[src/rtl/div_seq.sv]
// div_seq: multi-cycle radix-2 restoring divider with its sequencing FSM.
// EX keeps div_start high, and stalls, until div_ready pulses. One divide is
// in flight at a time, and div_cancel (flush) aborts it.
// Ports:
//   clk, resetn            clock (rising edge), asynchronous active-low reset
//   div_start              request level, held by EX until div_ready
//   div_signed             1: DIV (signed), 0: DIVU; sampled with start
//   div_cancel             flush; wins over everything in every state
//   opr1, opr2             dividend / divisor, sampled on accepted start
//   div_ready              one-cycle pulse, div_res valid this cycle
//   div_busy               high while in BUSY or DONE
//   div_res                {remainder, quotient}; held until the next result
module div_seq #(
  parameter int WIDTH     = 32,
  parameter bit ZERO_FAST = 1'b1
) (
  input  logic               clk,
  input  logic               resetn,
  input  logic               div_start,
  input  logic               div_signed,
  input  logic               div_cancel,
  input  logic [WIDTH-1:0]   opr1,
  input  logic [WIDTH-1:0]   opr2,
  output logic               div_ready,
  output logic               div_busy,
  output logic [2*WIDTH-1:0] div_res
);
  localparam int CW = $clog2(WIDTH+1);

  typedef enum logic [1:0] {S_IDLE, S_BUSY, S_DONE} state_t;

  state_t             state_q;
  logic [CW-1:0]      cnt_q;
  logic [WIDTH-1:0]   dvd_q;   // dividend shifting out, quotient shifting in
  logic [WIDTH-1:0]   dvs_q;
  logic [WIDTH-1:0]   rem_q;
  logic               qneg_q, rneg_q;
  logic [2*WIDTH-1:0] res_q;

  logic               s1, s2;
  logic [WIDTH-1:0]   abs1, abs2;
  logic [WIDTH:0]     sh, diff;
  logic               ge, dvs_zero;
  logic [WIDTH-1:0]   quo_fix, rem_fix;

  always_comb begin
    s1       = div_signed & opr1[WIDTH-1];
    s2       = div_signed & opr2[WIDTH-1];
    abs1     = s1 ? (~opr1 + 1'b1) : opr1;
    abs2     = s2 ? (~opr2 + 1'b1) : opr2;
    // Partial remainder is WIDTH+1 wide; the borrow out of the trial
    // subtract is the compare result.
    sh       = {rem_q, dvd_q[WIDTH-1]};
    diff     = sh - {1'b0, dvs_q};
    ge       = ~diff[WIDTH];
    dvs_zero = (dvs_q == '0);
    // Divide by zero: the iteration already leaves |dividend| in rem_q, so
    // only the quotient needs forcing (the sign fix would otherwise spoil it).
    quo_fix  = dvs_zero ? '1 : (qneg_q ? (~dvd_q + 1'b1) : dvd_q);
    rem_fix  = rneg_q ? (~rem_q + 1'b1) : rem_q;
  end

  // Ready and the fresh result are gated by cancel in the DONE cycle itself,
  // so a flush landing on DONE neither pulses ready nor disturbs div_res.
  assign div_ready = (state_q == S_DONE) & ~div_cancel;
  assign div_busy  = (state_q != S_IDLE);
  assign div_res   = div_ready ? {rem_fix, quo_fix} : res_q;

  always_ff @(posedge clk or negedge resetn) begin
    if (!resetn) begin
      state_q <= S_IDLE;
      cnt_q   <= '0;
      dvd_q   <= '0;
      dvs_q   <= '0;
      rem_q   <= '0;
      qneg_q  <= 1'b0;
      rneg_q  <= 1'b0;
      res_q   <= '0;
    end else if (div_cancel) begin
      state_q <= S_IDLE;
    end else begin
      unique case (state_q)
        S_IDLE: if (div_start) begin
          dvd_q   <= abs1;
          dvs_q   <= abs2;
          rem_q   <= '0;
          cnt_q   <= '0;
          qneg_q  <= s1 ^ s2;
          rneg_q  <= s1;
          state_q <= S_BUSY;
        end
        S_BUSY: begin
          if (cnt_q == CW'(WIDTH)) begin
            state_q <= S_DONE;
          end else if (ZERO_FAST && dvs_zero) begin
            rem_q   <= dvd_q;
            dvd_q   <= '1;
            state_q <= S_DONE;
          end else begin
            rem_q <= ge ? diff[WIDTH-1:0] : sh[WIDTH-1:0];
            dvd_q <= {dvd_q[WIDTH-2:0], ge};
            cnt_q <= cnt_q + CW'(1);
          end
        end
        S_DONE: begin
          res_q   <= {rem_fix, quo_fix};
          state_q <= S_IDLE;
        end
        default: state_q <= S_IDLE;
      endcase
    end
  end
endmodule

[config.mk]
export PLATFORM = asap7
export DESIGN_NAME = div_seq
export DESIGN_NICKNAME = d
export VERILOG_FILES = /design/src/rtl/div_seq.sv
export SDC_FILE = /design/constraint.sdc
export NUM_CORES = 1
export LEC_CHECK = 0
export ABC_AREA = 1
export CAP_MARGIN = 0
export CORE_MARGIN = 2.5
export CORE_UTILIZATION = 34
export CORNER = WC
export DETAILED_ROUTE_END_ITERATION = 8
export DONT_BUFFER_PORTS = 1
export PLACE_DENSITY = 0.57
export SLEW_MARGIN = 5
export SYNTH_ARGS = -nofsm -noshare
export SYNTH_HDL_FRONTEND = slang
export SYNTH_SLANG_ARGS = --single-unit
[constraint.sdc]
# times in ps, capacitances in fF
create_clock -name clk -period 1370 [get_ports clk]
set_clock_uncertainty 5 [all_clocks]
set_input_delay 0 -clock clk [delete_from_list [all_inputs] [get_ports clk]]
set_output_delay 0 -clock clk [all_outputs]
set_load 3 [all_outputs]
# After elaboration in Yosys (flattened, before gate mapping)

Cells that the tools add are included.

Output and inout bits: 66
Word-level logic and storage cells: 65
Bits of input ports: 69
Flip-flop bits (word level): 170

Mux-type cells: 24
Reduce and logical (&&, ||, !) cells: 9
Eq/ne operators: 8
Add/subtract/negate cells: 6
Bitwise gates (word level): 10

Operators by type and width:

| cell                  | number |
|---|---|
| $mux 32               | 12 |
| $add 32x1->32 const B | 4 |
| $not 32->32           | 4 |
| $pmux 32 s2           | 2 |
| $mux 64               | 1 |
| $sub 33x32->33        | 1 |
| $logic_not 32->1      | 1 |
| $mux 6                | 3 |
| $pmux 6 s2            | 1 |
| $mux 2                | 4 |
| $add 6x1->6 const B   | 1 |
| $eq 6x6->1 const B    | 1 |
| $ne 2x2->1 const B    | 3 |
| $reduce_and 5->1      | 1 |
| $ne 4x4->1 const B    | 1 |
| $pmux 2 s2            | 1 |
| $reduce_and 2->1      | 2 |
| $reduce_and 4->1      | 1 |
| $reduce_bool 2->1     | 2 |
| $and 1x1->1           | 3 |
| $ne 3x3->1 const B    | 1 |
| $reduce_and 3->1      | 1 |
| $eq 2x1->1 const B    | 1 |
| $eq 2x2->1 const B    | 1 |
| other kinds (3)       | 4 |

# Logic depth before layout (Yosys ltp)

Gate-level depths: netlist of run 1.

Depth after elaboration: 5
Mapped depth: 15

# Least setup slack after synthesis of run 1

Ideal clock, no wire load.

Path type: reg-to-reg
Start: reg dvd_q[31]
End: reg rem_q[31]
Library setup time: 37.7 ps
Buffers on the path: 2
Required time: 1327.3 ps
Stages on the path, launching flop included: 16
Path slack: 767.8 ps
Data arrival time: 559.5 ps
Path through: DFFASRHQNx1 BUFx2 NAND2x1 INVx1 FAx1 INVx1 OAI21x1 NAND2x1 AOI21x1 OAI21x1 NAND3x1 NAND2x1 BUFx6f AOI21x1 NAND2x1 AOI21x1

Cells in the longest elaborated chain, start to end: 5

Ends and longest elaborated chain:

| item                   | line | text |
|---|---|---|
| start, declared        | 34   | `logic [WIDTH-1:0] dvd_q;` |
| start signal, assigned | 84   | `dvd_q <= abs1;` |
| start signal, assigned | 101  | `dvd_q <= {dvd_q[WIDTH-2:0], ge};` |
| $sub 33x32->33         | 54   | `diff = sh - {1'b0, dvs_q};` |
| $mux 32                | 100  | `rem_q <= ge ? diff[WIDTH-1:0] : sh[WIDTH-1:0];` |
| $mux 32 *              | 95   | `end else if (ZERO_FAST && dvs_zero) begin` |
| $mux 32 *              | 93   | `if (cnt_q == CW'(WIDTH)) begin` |
| $pmux 32 s2 *          | 82   | `unique case (state_q)` |
| end signal, assigned   | 96   | `rem_q <= dvd_q;` |
| end signal, assigned   | 100  |  |
| end, declared          | 36   | `logic [WIDTH-1:0] rem_q;` |

Mark *: on every way between the ends. The rest lies on a longest branch, timed or not. The select of a mux whose other input is x is not followed.
A chain may end at the register's enable or synchronous reset.

# Worst setup path after layout of run 1

Start: reg state_q[1]
End: reg dvs_q[17]

Cells in the longest elaborated chain, start to end: 2

Ends and longest elaborated chain:

| item                              | line | text |
|---|---|---|
| start, declared                   | 32   | `state_t state_q;` |
| start signal, assigned            | 71   | `state_q <= S_IDLE;` |
| start signal, assigned            | 80   | `state_q <= S_IDLE;` |
| start signal, assigned            | 90   | `state_q <= S_BUSY;` |
| $logic_not 2->1                   | 82   |  |
| $reduce_and 3->1 (no source line) | n/a  |  |
| end signal, assigned              | 85   | `dvs_q <= abs2;` |
| end, declared                     | 35   | `logic [WIDTH-1:0] dvs_q;` |

No other way between the ends.

==> results of run 1 <==
## worst min path at each step
stage / end / slack [ps] / depth (start not counted)
final: dvd_q[31] / 4 / 6
after global routing: dvd_q[7] / 4 / 6
after CTS: dvd_q[0] / 0.08 / 6
after detailed placement: res_q[19] / -17 / 0
after global placement: res_q[19] / -17 / 0
after floorplan: cnt_q[0] / -33 / 0
## through the flow
step / instances / hold slack (ps) / cell area, sq um / util [%] / power (uW)
6_report: 2420 / 4.01 / 259 / 40.5 / 842
5_1_grt: 2420 / 4.29 / 259 / 40.5 / 875
4_1_cts: 2415 / 0.0762 / 258 / 40.3 / 844
3_5_place_dp: 2103 / -17.3 / 230 / 35.9 / 691
3_3_place_gp: 2103 / -17.2 / 230 / 35.9 / 689
2_1_floorplan: 1950 / -33.2 / 229 / - / 632
## logic make-up after synthesis
kind of cell | share of synthesized area (%)
AO/OA/AOI/OAI | 26.1
adder cells (fa/ha/maj) | 0.919
XOR/XNOR | 9.53
other | 0.0197
flip-flops | 29.0
buffers and inverters | 7.52
AND/OR/NAND/NOR | 26.8
## power groups by stage
stage / registers, uW / logic, uW / clock network (uW)
3_5_place_dp: 228 / 463 / 0
5_1_grt: 230 / 512 / 133
6_report: 227 / 488 / 127
3_3_place_gp: 228 / 462 / 0
4_1_cts: 226 / 489 / 129
2_1_floorplan: 199 / 433 / 0
## routing by layer
metal	vias to the layer above	routed length [um]	GRT usage, %
M6	0	0	0
M4	111	524	2.29
M7	-	0	0
M5	0	161	1.57
M1	6456	-	-
M2	9644	2590	19.1
M3	895	2860	15.1
## final cells by class
| type | instances | area, sq um |
|---|---|---|
| Clock buffer | 19 | 5.55 |
| Clock inverter | 13 | 1.76 |
| Fill cell | 3249 | 381 |
| Inverter | 207 | 9.23 |
| Multi-Input combinational cell | 1309 | 141 |
| Sequential cell | 170 | 64.4 |
| Tap cell | 233 | 6.79 |
| Tie cell | 170 | 7.44 |
| Timing Repair Buffer | 299 | 22.9 |
## cell usage after synthesis, drive strengths merged
library cell  instances  area share, %
AOI21               157            8.2
AO22                  6           0.35
AND2                 99            3.9
OR5                   2           0.11
NOR3                 14            1.0
AND3                 54            2.1
OR3                  15           0.59
NOR2                198            8.0
BUF                  94            3.4
OA31                  1          0.098
OR4                   6           0.28
NAND2               160            6.4
AOI22                20            1.3
AND4                 31            1.4
AO21                158            6.2
DFFASRHQN           170             29
MAJ                  14           0.83
FA                    1          0.092
INV                 207            4.1
AO221                 1          0.066
AND5                  2           0.11
TIEHI                 1          0.020
OR2                  14           0.55
OAI21               103            5.4
OAI22                15           0.98
XNOR2                37            2.7
AO32                  2           0.11
NAND3                33            2.4
OA21                 71            3.3
AOI211                1          0.079
XOR2                 94            6.8
## worst min-delay path: cells and delay by family
family	cells	cell delay, ps
AO/OA/AOI/OAI	3	54
buffers and inverters	3	94
## sequential cells by signal, summed over array words and instances (netlist names)
signal   cells
res_q       64
dvd_q       32
dvs_q       32
rem_q       32
cnt_q        6
state_q      2
qneg_q       1
rneg_q       1
==> impl_metrics.yaml, run 1 <==
run_status:
  outcome: "finished clean"
power:
  clkPwrFrac_pct: 15.1
  net_load_switching_power_uw: 388
  leak_uw: 2.40
  vdd_ir_drop_max_mv: 1.42
  switching_share_pct: 46.1
  power_density_mw_per_mm2: 3250
  comb_power_share_pct: 58.0
  seq_power_share_pct: 26.9
  power.internal_uw: 452
setup_path:
  crit-reg2reg-launch: "state_q[1]"
  worst_setup_path_end_kind: "flop"
  critPathMaxStageDelay_ps: 151
  cp-endpoint: "dvs_q[17]"
  critical_path_buf_inv_count: 6
  crit_path_arrival_time_ps: 916
  timing.critical_path.depth: 10
  crit_path_cell_trace: "INVx1 > NOR2x1 > BUFx2 > INVx2 > AND3x1 > BUFx3 > OA21x2 > BUFx2 > AO21x1 > BUFx2"
  rr_endpoint: "dvs_q[17]"
  critPathKind: "reg -> reg"
  cp-start-kind: "flop"
  startpoint: "state_q[1]"
  path_delay_family: "buffers and inverters"
  critPathRequiredTime_ps: 1451
  ff2ff_setup_slack_ps: 535
  crit_top_cell: "BUFx2"
  crit_path_max_fanout: 52
  worstRegToRegCells: 10
  slowest_stage_cell_crit_path: "BUFx3"
logic_synthesis:
  yosys.cell_types.count: 38
  synth-seq-area-share_pct: 29.0
  synthesis.instances: 1781
  synth.cell_area_sq_um: 222
  ys_seq_elements: 170
  syn_avg_cell_area_sq_um: 0.125
  synthesis.yosys.warnings: 1
final_layout:
  layout_common_cells: "292 x BUFx2, 196 x INVx1, 192 x NOR2x1, 170 x DFFASRHQNx1, 170 x TIEHIx1"
  flow.area_growth_from_synthesis_pct: 16.6
  layout-drive-gt1-share_pct: 30.7
  final_nets: 2244
  layout.cells.most_common: "BUFx2"
  diodes: 0
sta:
  finalMaxSlewViolations: 0
  report.final.hold_viol_count: 0
  fin_ws_ps: 535
  rsz0062_at_grt: "false"
  setup-tns-final_ps: 0
  setup_viol: 0
  min_period_over_period_pct: 61.0
  tightest_slew_ps: 282
  max_slew_margin_pct: 12.0
  period_needed_ps: 835
  clock.fmax_ghz: 1.20
floorplan:
  die_width_um: 30.6
  design.portCount: 135
  die-height_um: 30.6
  design.die.area_sq_um: 934
  design.core.area_sq_um: 640
  floorplan.initialDensity_pct: 34.7
  std_cell_rows: 93
placement:
  place.detailed.hpwl_um: 4830
  port_buffers: 0
  gpl.final_weighted_congestion: 0.592
  dpl_worst_slack_ps: 600
drt:
  drc: 0
  route.detailed.wl_per_inst_um: 2.53
  via_per_inst: 7.07
  drtAntennaViolNets: 0
  via_count: 17106
  routed_wl_um: 6130
  drt_first_iter_violations: 319
  drt_pass1_iterations: 4
clock_tree:
  post-cts-setup-buffers: 0
  clk_path_buf_depth: 2
  cts-buffers-inserted: 17
  number_of_h_tree_levels: 4
  cts_tree: "done"
  clkSlewWorstSetupHoldPaths_ps: 21
  cts.sink_count: 170
  cts_hold_repair.buffers: 280
  cts_root_buf: "BUFx8"
  worst_skew_pair.late_latency_ps: 123
global_route:
  grt_start_max_net_pins: 171
  globalRoute.totalOverflow: 0
  groute.usage.overall_pct: 7.81
  grt_first_pass_wirelength_um: 9110
  via_count_of_the_first_global_routing_pass: 15484
min_path:
  holdCritPathClass: "in -> reg"
  hold_start: "div_signed"
run:
  drv.max_cap_violation_count: 0
Power figures use the tool's default switching activity.
==> run 2: changes to the inputs <==
- clock period: 1370 -> 810 ps (I/O delays scaled with it)
==> run 2 against run 1 <==
Against the previous run: fmax rose by 12%; via count up 2.1%; count of clock-buffer cells in the layout rose by 1; total power grew 71%; critical endpoint is now dvd_q[0]; sequential cell count is the same; design area up 0.98%.
==> impl_metrics.yaml, run 2 (same netlist as run 1, synthesis figures left out) <==
setup_path:
  crit_path_max_fanout: 19
  critPathKind: "reg -> reg"
  worst_setup_path_end_kind: "flop"
  critPathRequiredTime_ps: 889
  crit_path_arrival_time_ps: 823
  cp-start-kind: "flop"
  critPathMaxStageDelay_ps: 135
  crit_path_cell_trace: "XNOR2x1 > INVx2 > NOR2x2 > NAND2x2 > NOR2x1 > AND2x2 > INVx1 > AOI21x1 > OAI21x1 > NAND2x2 > NOR2x1 > OAI22x1 > BUFx2"
  slowest_stage_cell_crit_path: "DFFASRHQNx1"
placement:
  place.detailed.hpwl_um: 5090
  gpl.final_weighted_congestion: 0.609
  placed_cells_incl_taps: 2132
  port_buffers: 0
  dpl_worst_slack_ps: 106
clock_tree:
  worst_skew_pair.late_latency_ps: 125
  cts_tree: "done"
  clkSlewWorstSetupHoldPaths_ps: 20
  cts_hold_repair.buffers: 280
  cts.sink_count: 170
  number_of_h_tree_levels: 4
  cts_root_buf: "BUFx8"
  clk_path_buf_depth: 2
  post-cts-setup-buffers: 0
  cts-buffers-inserted: 17
run:
  drv.max_cap_violation_count: 0
power:
  power.internal_uw: 772
  power_density_mw_per_mm2: 5500
  switching_share_pct: 46.1
  totalPowerFinal_uw: 1440
  leak_uw: 2.44
  clkPwrFrac_pct: 15.1
  vdd_ir_drop_max_mv: 3.02
  comb_power_share_pct: 59.2
  seq_power_share_pct: 25.7
  net_load_switching_power_uw: 663
floorplan:
  design.die.area_sq_um: 934
  floorplan.initialDensity_pct: 34.7
  std_cell_rows: 93
  die-height_um: 30.6
  design.core.area_sq_um: 640
  design.portCount: 135
  die_width_um: 30.6
global_route:
  grt_first_pass_wirelength_um: 9390
  via_count_of_the_first_global_routing_pass: 15689
  groute.usage.overall_pct: 8.15
  grt_start_max_net_pins: 171
  globalRoute.totalOverflow: 0
final_layout:
  largest_register_ffs: 64
  flow.area_growth_from_synthesis_pct: 17.8
  diodes: 0
  register_with_the_highest_flop_count: "res_q"
  layout.cells.most_common: "BUFx2"
  layout_common_cells: "318 x BUFx2, 196 x INVx1, 192 x NOR2x1, 170 x DFFASRHQNx1, 170 x TIEHIx1"
  fin_cells: 2449
  final_nets: 2273
  layout-drive-gt1-share_pct: 31.6
drt:
  drtAntennaViolNets: 0
  drt_pass1_iterations: 3
  detailroute.wirelength.m3_um: 3030
  via_count: 17457
  routed_wl_um: 6390
  drt_first_iter_violations: 285
  via_per_inst: 7.13
  route.detailed.wl_per_inst_um: 2.61
  dr_wl_m4_um: 622
  drc: 0
  wl_m2_um: 2550
sta:
  finalMaxSlewViolations: 0
  fin_worst_hold_slack_ps: 7.47
  period_needed_ps: 743
  tightest_slew_ps: 269
  setup-tns-final_ps: 0
  min_period_over_period_pct: 91.8
  fin_ws_ps: 66.8
  report.final.hold_viol_count: 0
  max_slew_margin_pct: 15.9
  rsz0062_at_grt: "false"
  clock.fmax_ghz: 1.35
  setup_viol: 0
min_path:
  holdCritPathClass: "in -> reg"
run_status:
  outcome: "finished clean"
run 2: final timing paths:
path / slack (ps) / to / start / cells after the start
max in group asynchronous: 632 / dvs_q[14] / resetn / 8
min in group asynchronous: 15 / res_q[19] / resetn / 7
worst min-delay path: 7 / dvd_q[5] / opr1[5] / 6
worst max-delay path: 67 / dvd_q[0] / rem_q[20] / 13
worst min register to register: 90 / res_q[20] / res_q[20] / 1
worst max register to register: 67 / dvd_q[0] / rem_q[20] / 13
run 2: final cells by class:
class	instances	area, sq um
Fill cell	3245	379
Multi-Input combinational cell	1309	141
Sequential cell	170	64.4
Timing Repair Buffer	328	25.1
Inverter	207	9.23
Tie cell	170	7.44
Tap cell	233	6.79
Clock buffer	20	5.66
Clock inverter	12	1.94
run 2: stage by stage:
stage	utilization (%)	cell area [sq um]
after CTS	40.7	260
final	40.9	261
after floorplan	-	229
after global placement	36.3	232
after global routing	40.9	261
after detailed placement	36.3	232
run 2: worst max-delay path: cells and delay by family, from the launching register on:
family | cells | cell delay (ps)
simple gates | 6 | 307
flops | 1 | 135
compound gates | 3 | 90
xor+xnor | 1 | 68
buf+inv | 3 | 93
run 2: per-layer routing:
metal  up-vias  part of all wire, %  GRT usage [%]
M1        6511                    -              -
M2        9870                   40           19.2
M3         947                   47           15.9
M4         127                  9.7           2.65
M5           2                  3.1           2.03
M6           0                    0              0
M7           -                    0              0
run 2: power groups by stage:
| stage | registers [uW] | clock network [uW] | logic [uW] |
|---|---|---|---|
| floorplan | 336 | 0 | 732 |
| global placement | 370 | 0 | 806 |
| global route | 373 | 228 | 893 |
| detailed placement | 371 | 0 | 809 |
| finish | 369 | 218 | 851 |
| CTS | 368 | 220 | 852 |
==> run 3: changes to the inputs <==
- CORE_ASPECT_RATIO: unset -> 0.8
- CORE_UTILIZATION: 34 -> 63
- PLACE_DENSITY: 0.57 -> 0.88
==> run 3 against run 2 <==
Against the previous run: routed wire length grew 0.17%; sequential cell count is the same; design area shrank 0.99%; total power shrank 2.4%; critical path depth shrank 6; worst setup slack lost 5.4 ps; die area shrank 39%; clock power shrank 22%; first-iteration DRC count grew 100%; hold slack lost 4.4 ps; sequential power is essentially flat; count of clock-buffer cells in the layout shrank 3.
==> impl_metrics.yaml, run 3 (same netlist as run 1, synthesis figures left out) <==
drt:
  drt_pass1_iterations: 6
  routed_wl_um: 6400
  via_per_inst: 7.91
  drt_first_iter_violations: 570
  drc: 0
  drtAntennaViolNets: 0
  via_count: 18623
  route.detailed.wl_per_inst_um: 2.72
global_route:
  grt_use_m3_pct: 25.9
  grt_first_pass_wirelength_um: 9530
  groute.usage.overall_pct: 13.2
  globalRoute.busiestLayer: "M2"
  globalRoute.totalOverflow: 0
  use_m4_pct: 6.49
  grtUsagem2_pct: 29.0
  via_count_of_the_first_global_routing_pass: 16770
  grt_start_max_net_pins: 171
sta:
  clock.fmax_ghz: 1.34
  period_needed_ps: 749
  fin_ws_ps: 61.4
  min_period_over_period_pct: 92.4
  setup_viol: 0
  setup-tns-final_ps: 0
  finalMaxSlewViolations: 0
  max_slew_margin_pct: 10.9
  report.final.hold_viol_count: 0
  rsz0062_at_grt: "false"
  fin_worst_hold_slack_ps: 3.06
  tightest_slew_ps: 285
setup_path:
  worst_setup_path_end_kind: "primary output"
  startpoint: "dvs_q[24]"
  cp-start-kind: "flop"
  critPathKind: "reg -> out"
  critPathRequiredTime_ps: 805
  crit-reg2reg-launch: "dvs_q[0]"
  crit_path_max_fanout: 16
  crit_path_arrival_time_ps: 744
final_layout:
  diodes: 0
  layout_common_cells: "338 x BUFx2, 196 x INVx1, 192 x NOR2x1, 170 x DFFASRHQNx1, 170 x TIEHIx1"
  flow.area_growth_from_synthesis_pct: 16.6
  layout-drive-gt1-share_pct: 32.2
  final_nets: 2290
  largest_register_ffs: 64
  layout.cells.most_common: "BUFx2"
  final_design_area_no_fill_sq_um: 259
  register_with_the_highest_flop_count: "res_q"
  fin_cells: 2355
run_status:
  outcome: "finished clean"
placement:
  port_buffers: 0
  gpl.final_weighted_congestion: 0.665
  placedInstanceArea_sq_um: 229
  placed_cells_incl_taps: 2018
  dpl_worst_slack_ps: 82.2
  place.detailed.hpwl_um: 4590
power:
  vdd_ir_drop_max_mv: 2.43
  leak_uw: 2.40
  power_density_mw_per_mm2: 5420
floorplan:
  design.portCount: 135
  floorplan.initialDensity_pct: 64.5
  die-height_um: 21.8
  design.die.area_sq_um: 566
  design.core.area_sq_um: 344
  die_width_um: 26.0
  std_cell_rows: 61
min_path:
  hold_start: "opr1[19]"
  holdCritPathClass: "in -> reg"
clock_tree:
  number_of_h_tree_levels: 4
  clk_path_buf_depth: 2
  cts.sink_count: 170
  clkSlewWorstSetupHoldPaths_ps: 30
  post-cts-setup-buffers: 0
  cts-buffers-inserted: 17
  cts_tree: "done"
  worst_skew_pair.late_latency_ps: 134
  cts_root_buf: "BUFx4"
run:
  drv.max_cap_violation_count: 0
-- run 3: what timing repair did --
action                     CTS  global route
hold endpoints to repair   238            41
setup endpoints to repair    0             0
hold buffers               299             4
-- run 3: stage by stage --
step	power [uW]	utilization, %
after global placement	1160	66.4
after CTS	1380	74.9
after floorplan	1070	-
final	1400	75.2
after global routing	1440	75.2
after detailed placement	1170	66.4
-- run 3: worst max-delay path: stages (launching register included) --
cell	delay (ps)
DFFASRHQNx1	136
INVx1	53
OR4x1	64
OR5x1	103
NAND2x1	35
INVx1	81
BUFx2	79
AOI22x1	52
-- run 3: routing by layer --
layer | vias up | routed length [um]
M7 | - | 1
M6 | 2 | 3
M5 | 8 | 238
M4 | 230 | 1290
M3 | 2023 | 3010
M2 | 9814 | 1860
M1 | 6546 | -
-- run 3: worst paths after layout --
| kind | end | slack, ps | cells after the start |
|---|---|---|---|
| setup / recovery | div_res[9] | 61 | 7 |
| hold reg to reg | res_q[11] | 90 | 1 |
| max in group asynchronous | dvs_q[18] | 622 | 8 |
| min in group asynchronous | res_q[23] | 18 | 7 |
| setup reg to reg | rem_q[25] | 62 | 15 |
| hold / removal | dvd_q[19] | 3 | 7 |
-- run 3: final cells by class --
class / count / area (sq um)
fillers: 1438 / 85.3
clock inverters: 15 / 3.78
multi-input cells: 1309 / 141
clock buffers: 17 / 3.37
repair buffers: 345 / 26.2
tie cells: 170 / 7.44
well taps: 122 / 3.56
inverters: 207 / 9.23
flip-flops and latches: 170 / 64.4
-- run 3: power by group --
group / internal [uW] / total [uW] / switching [uW] / leakage (uW)
sequential: 283 / 370 / 86.7 / 0.418
combinational: 367 / 862 / 493 / 1.88
clock: 79.5 / 170 / 90.5 / 0.0999
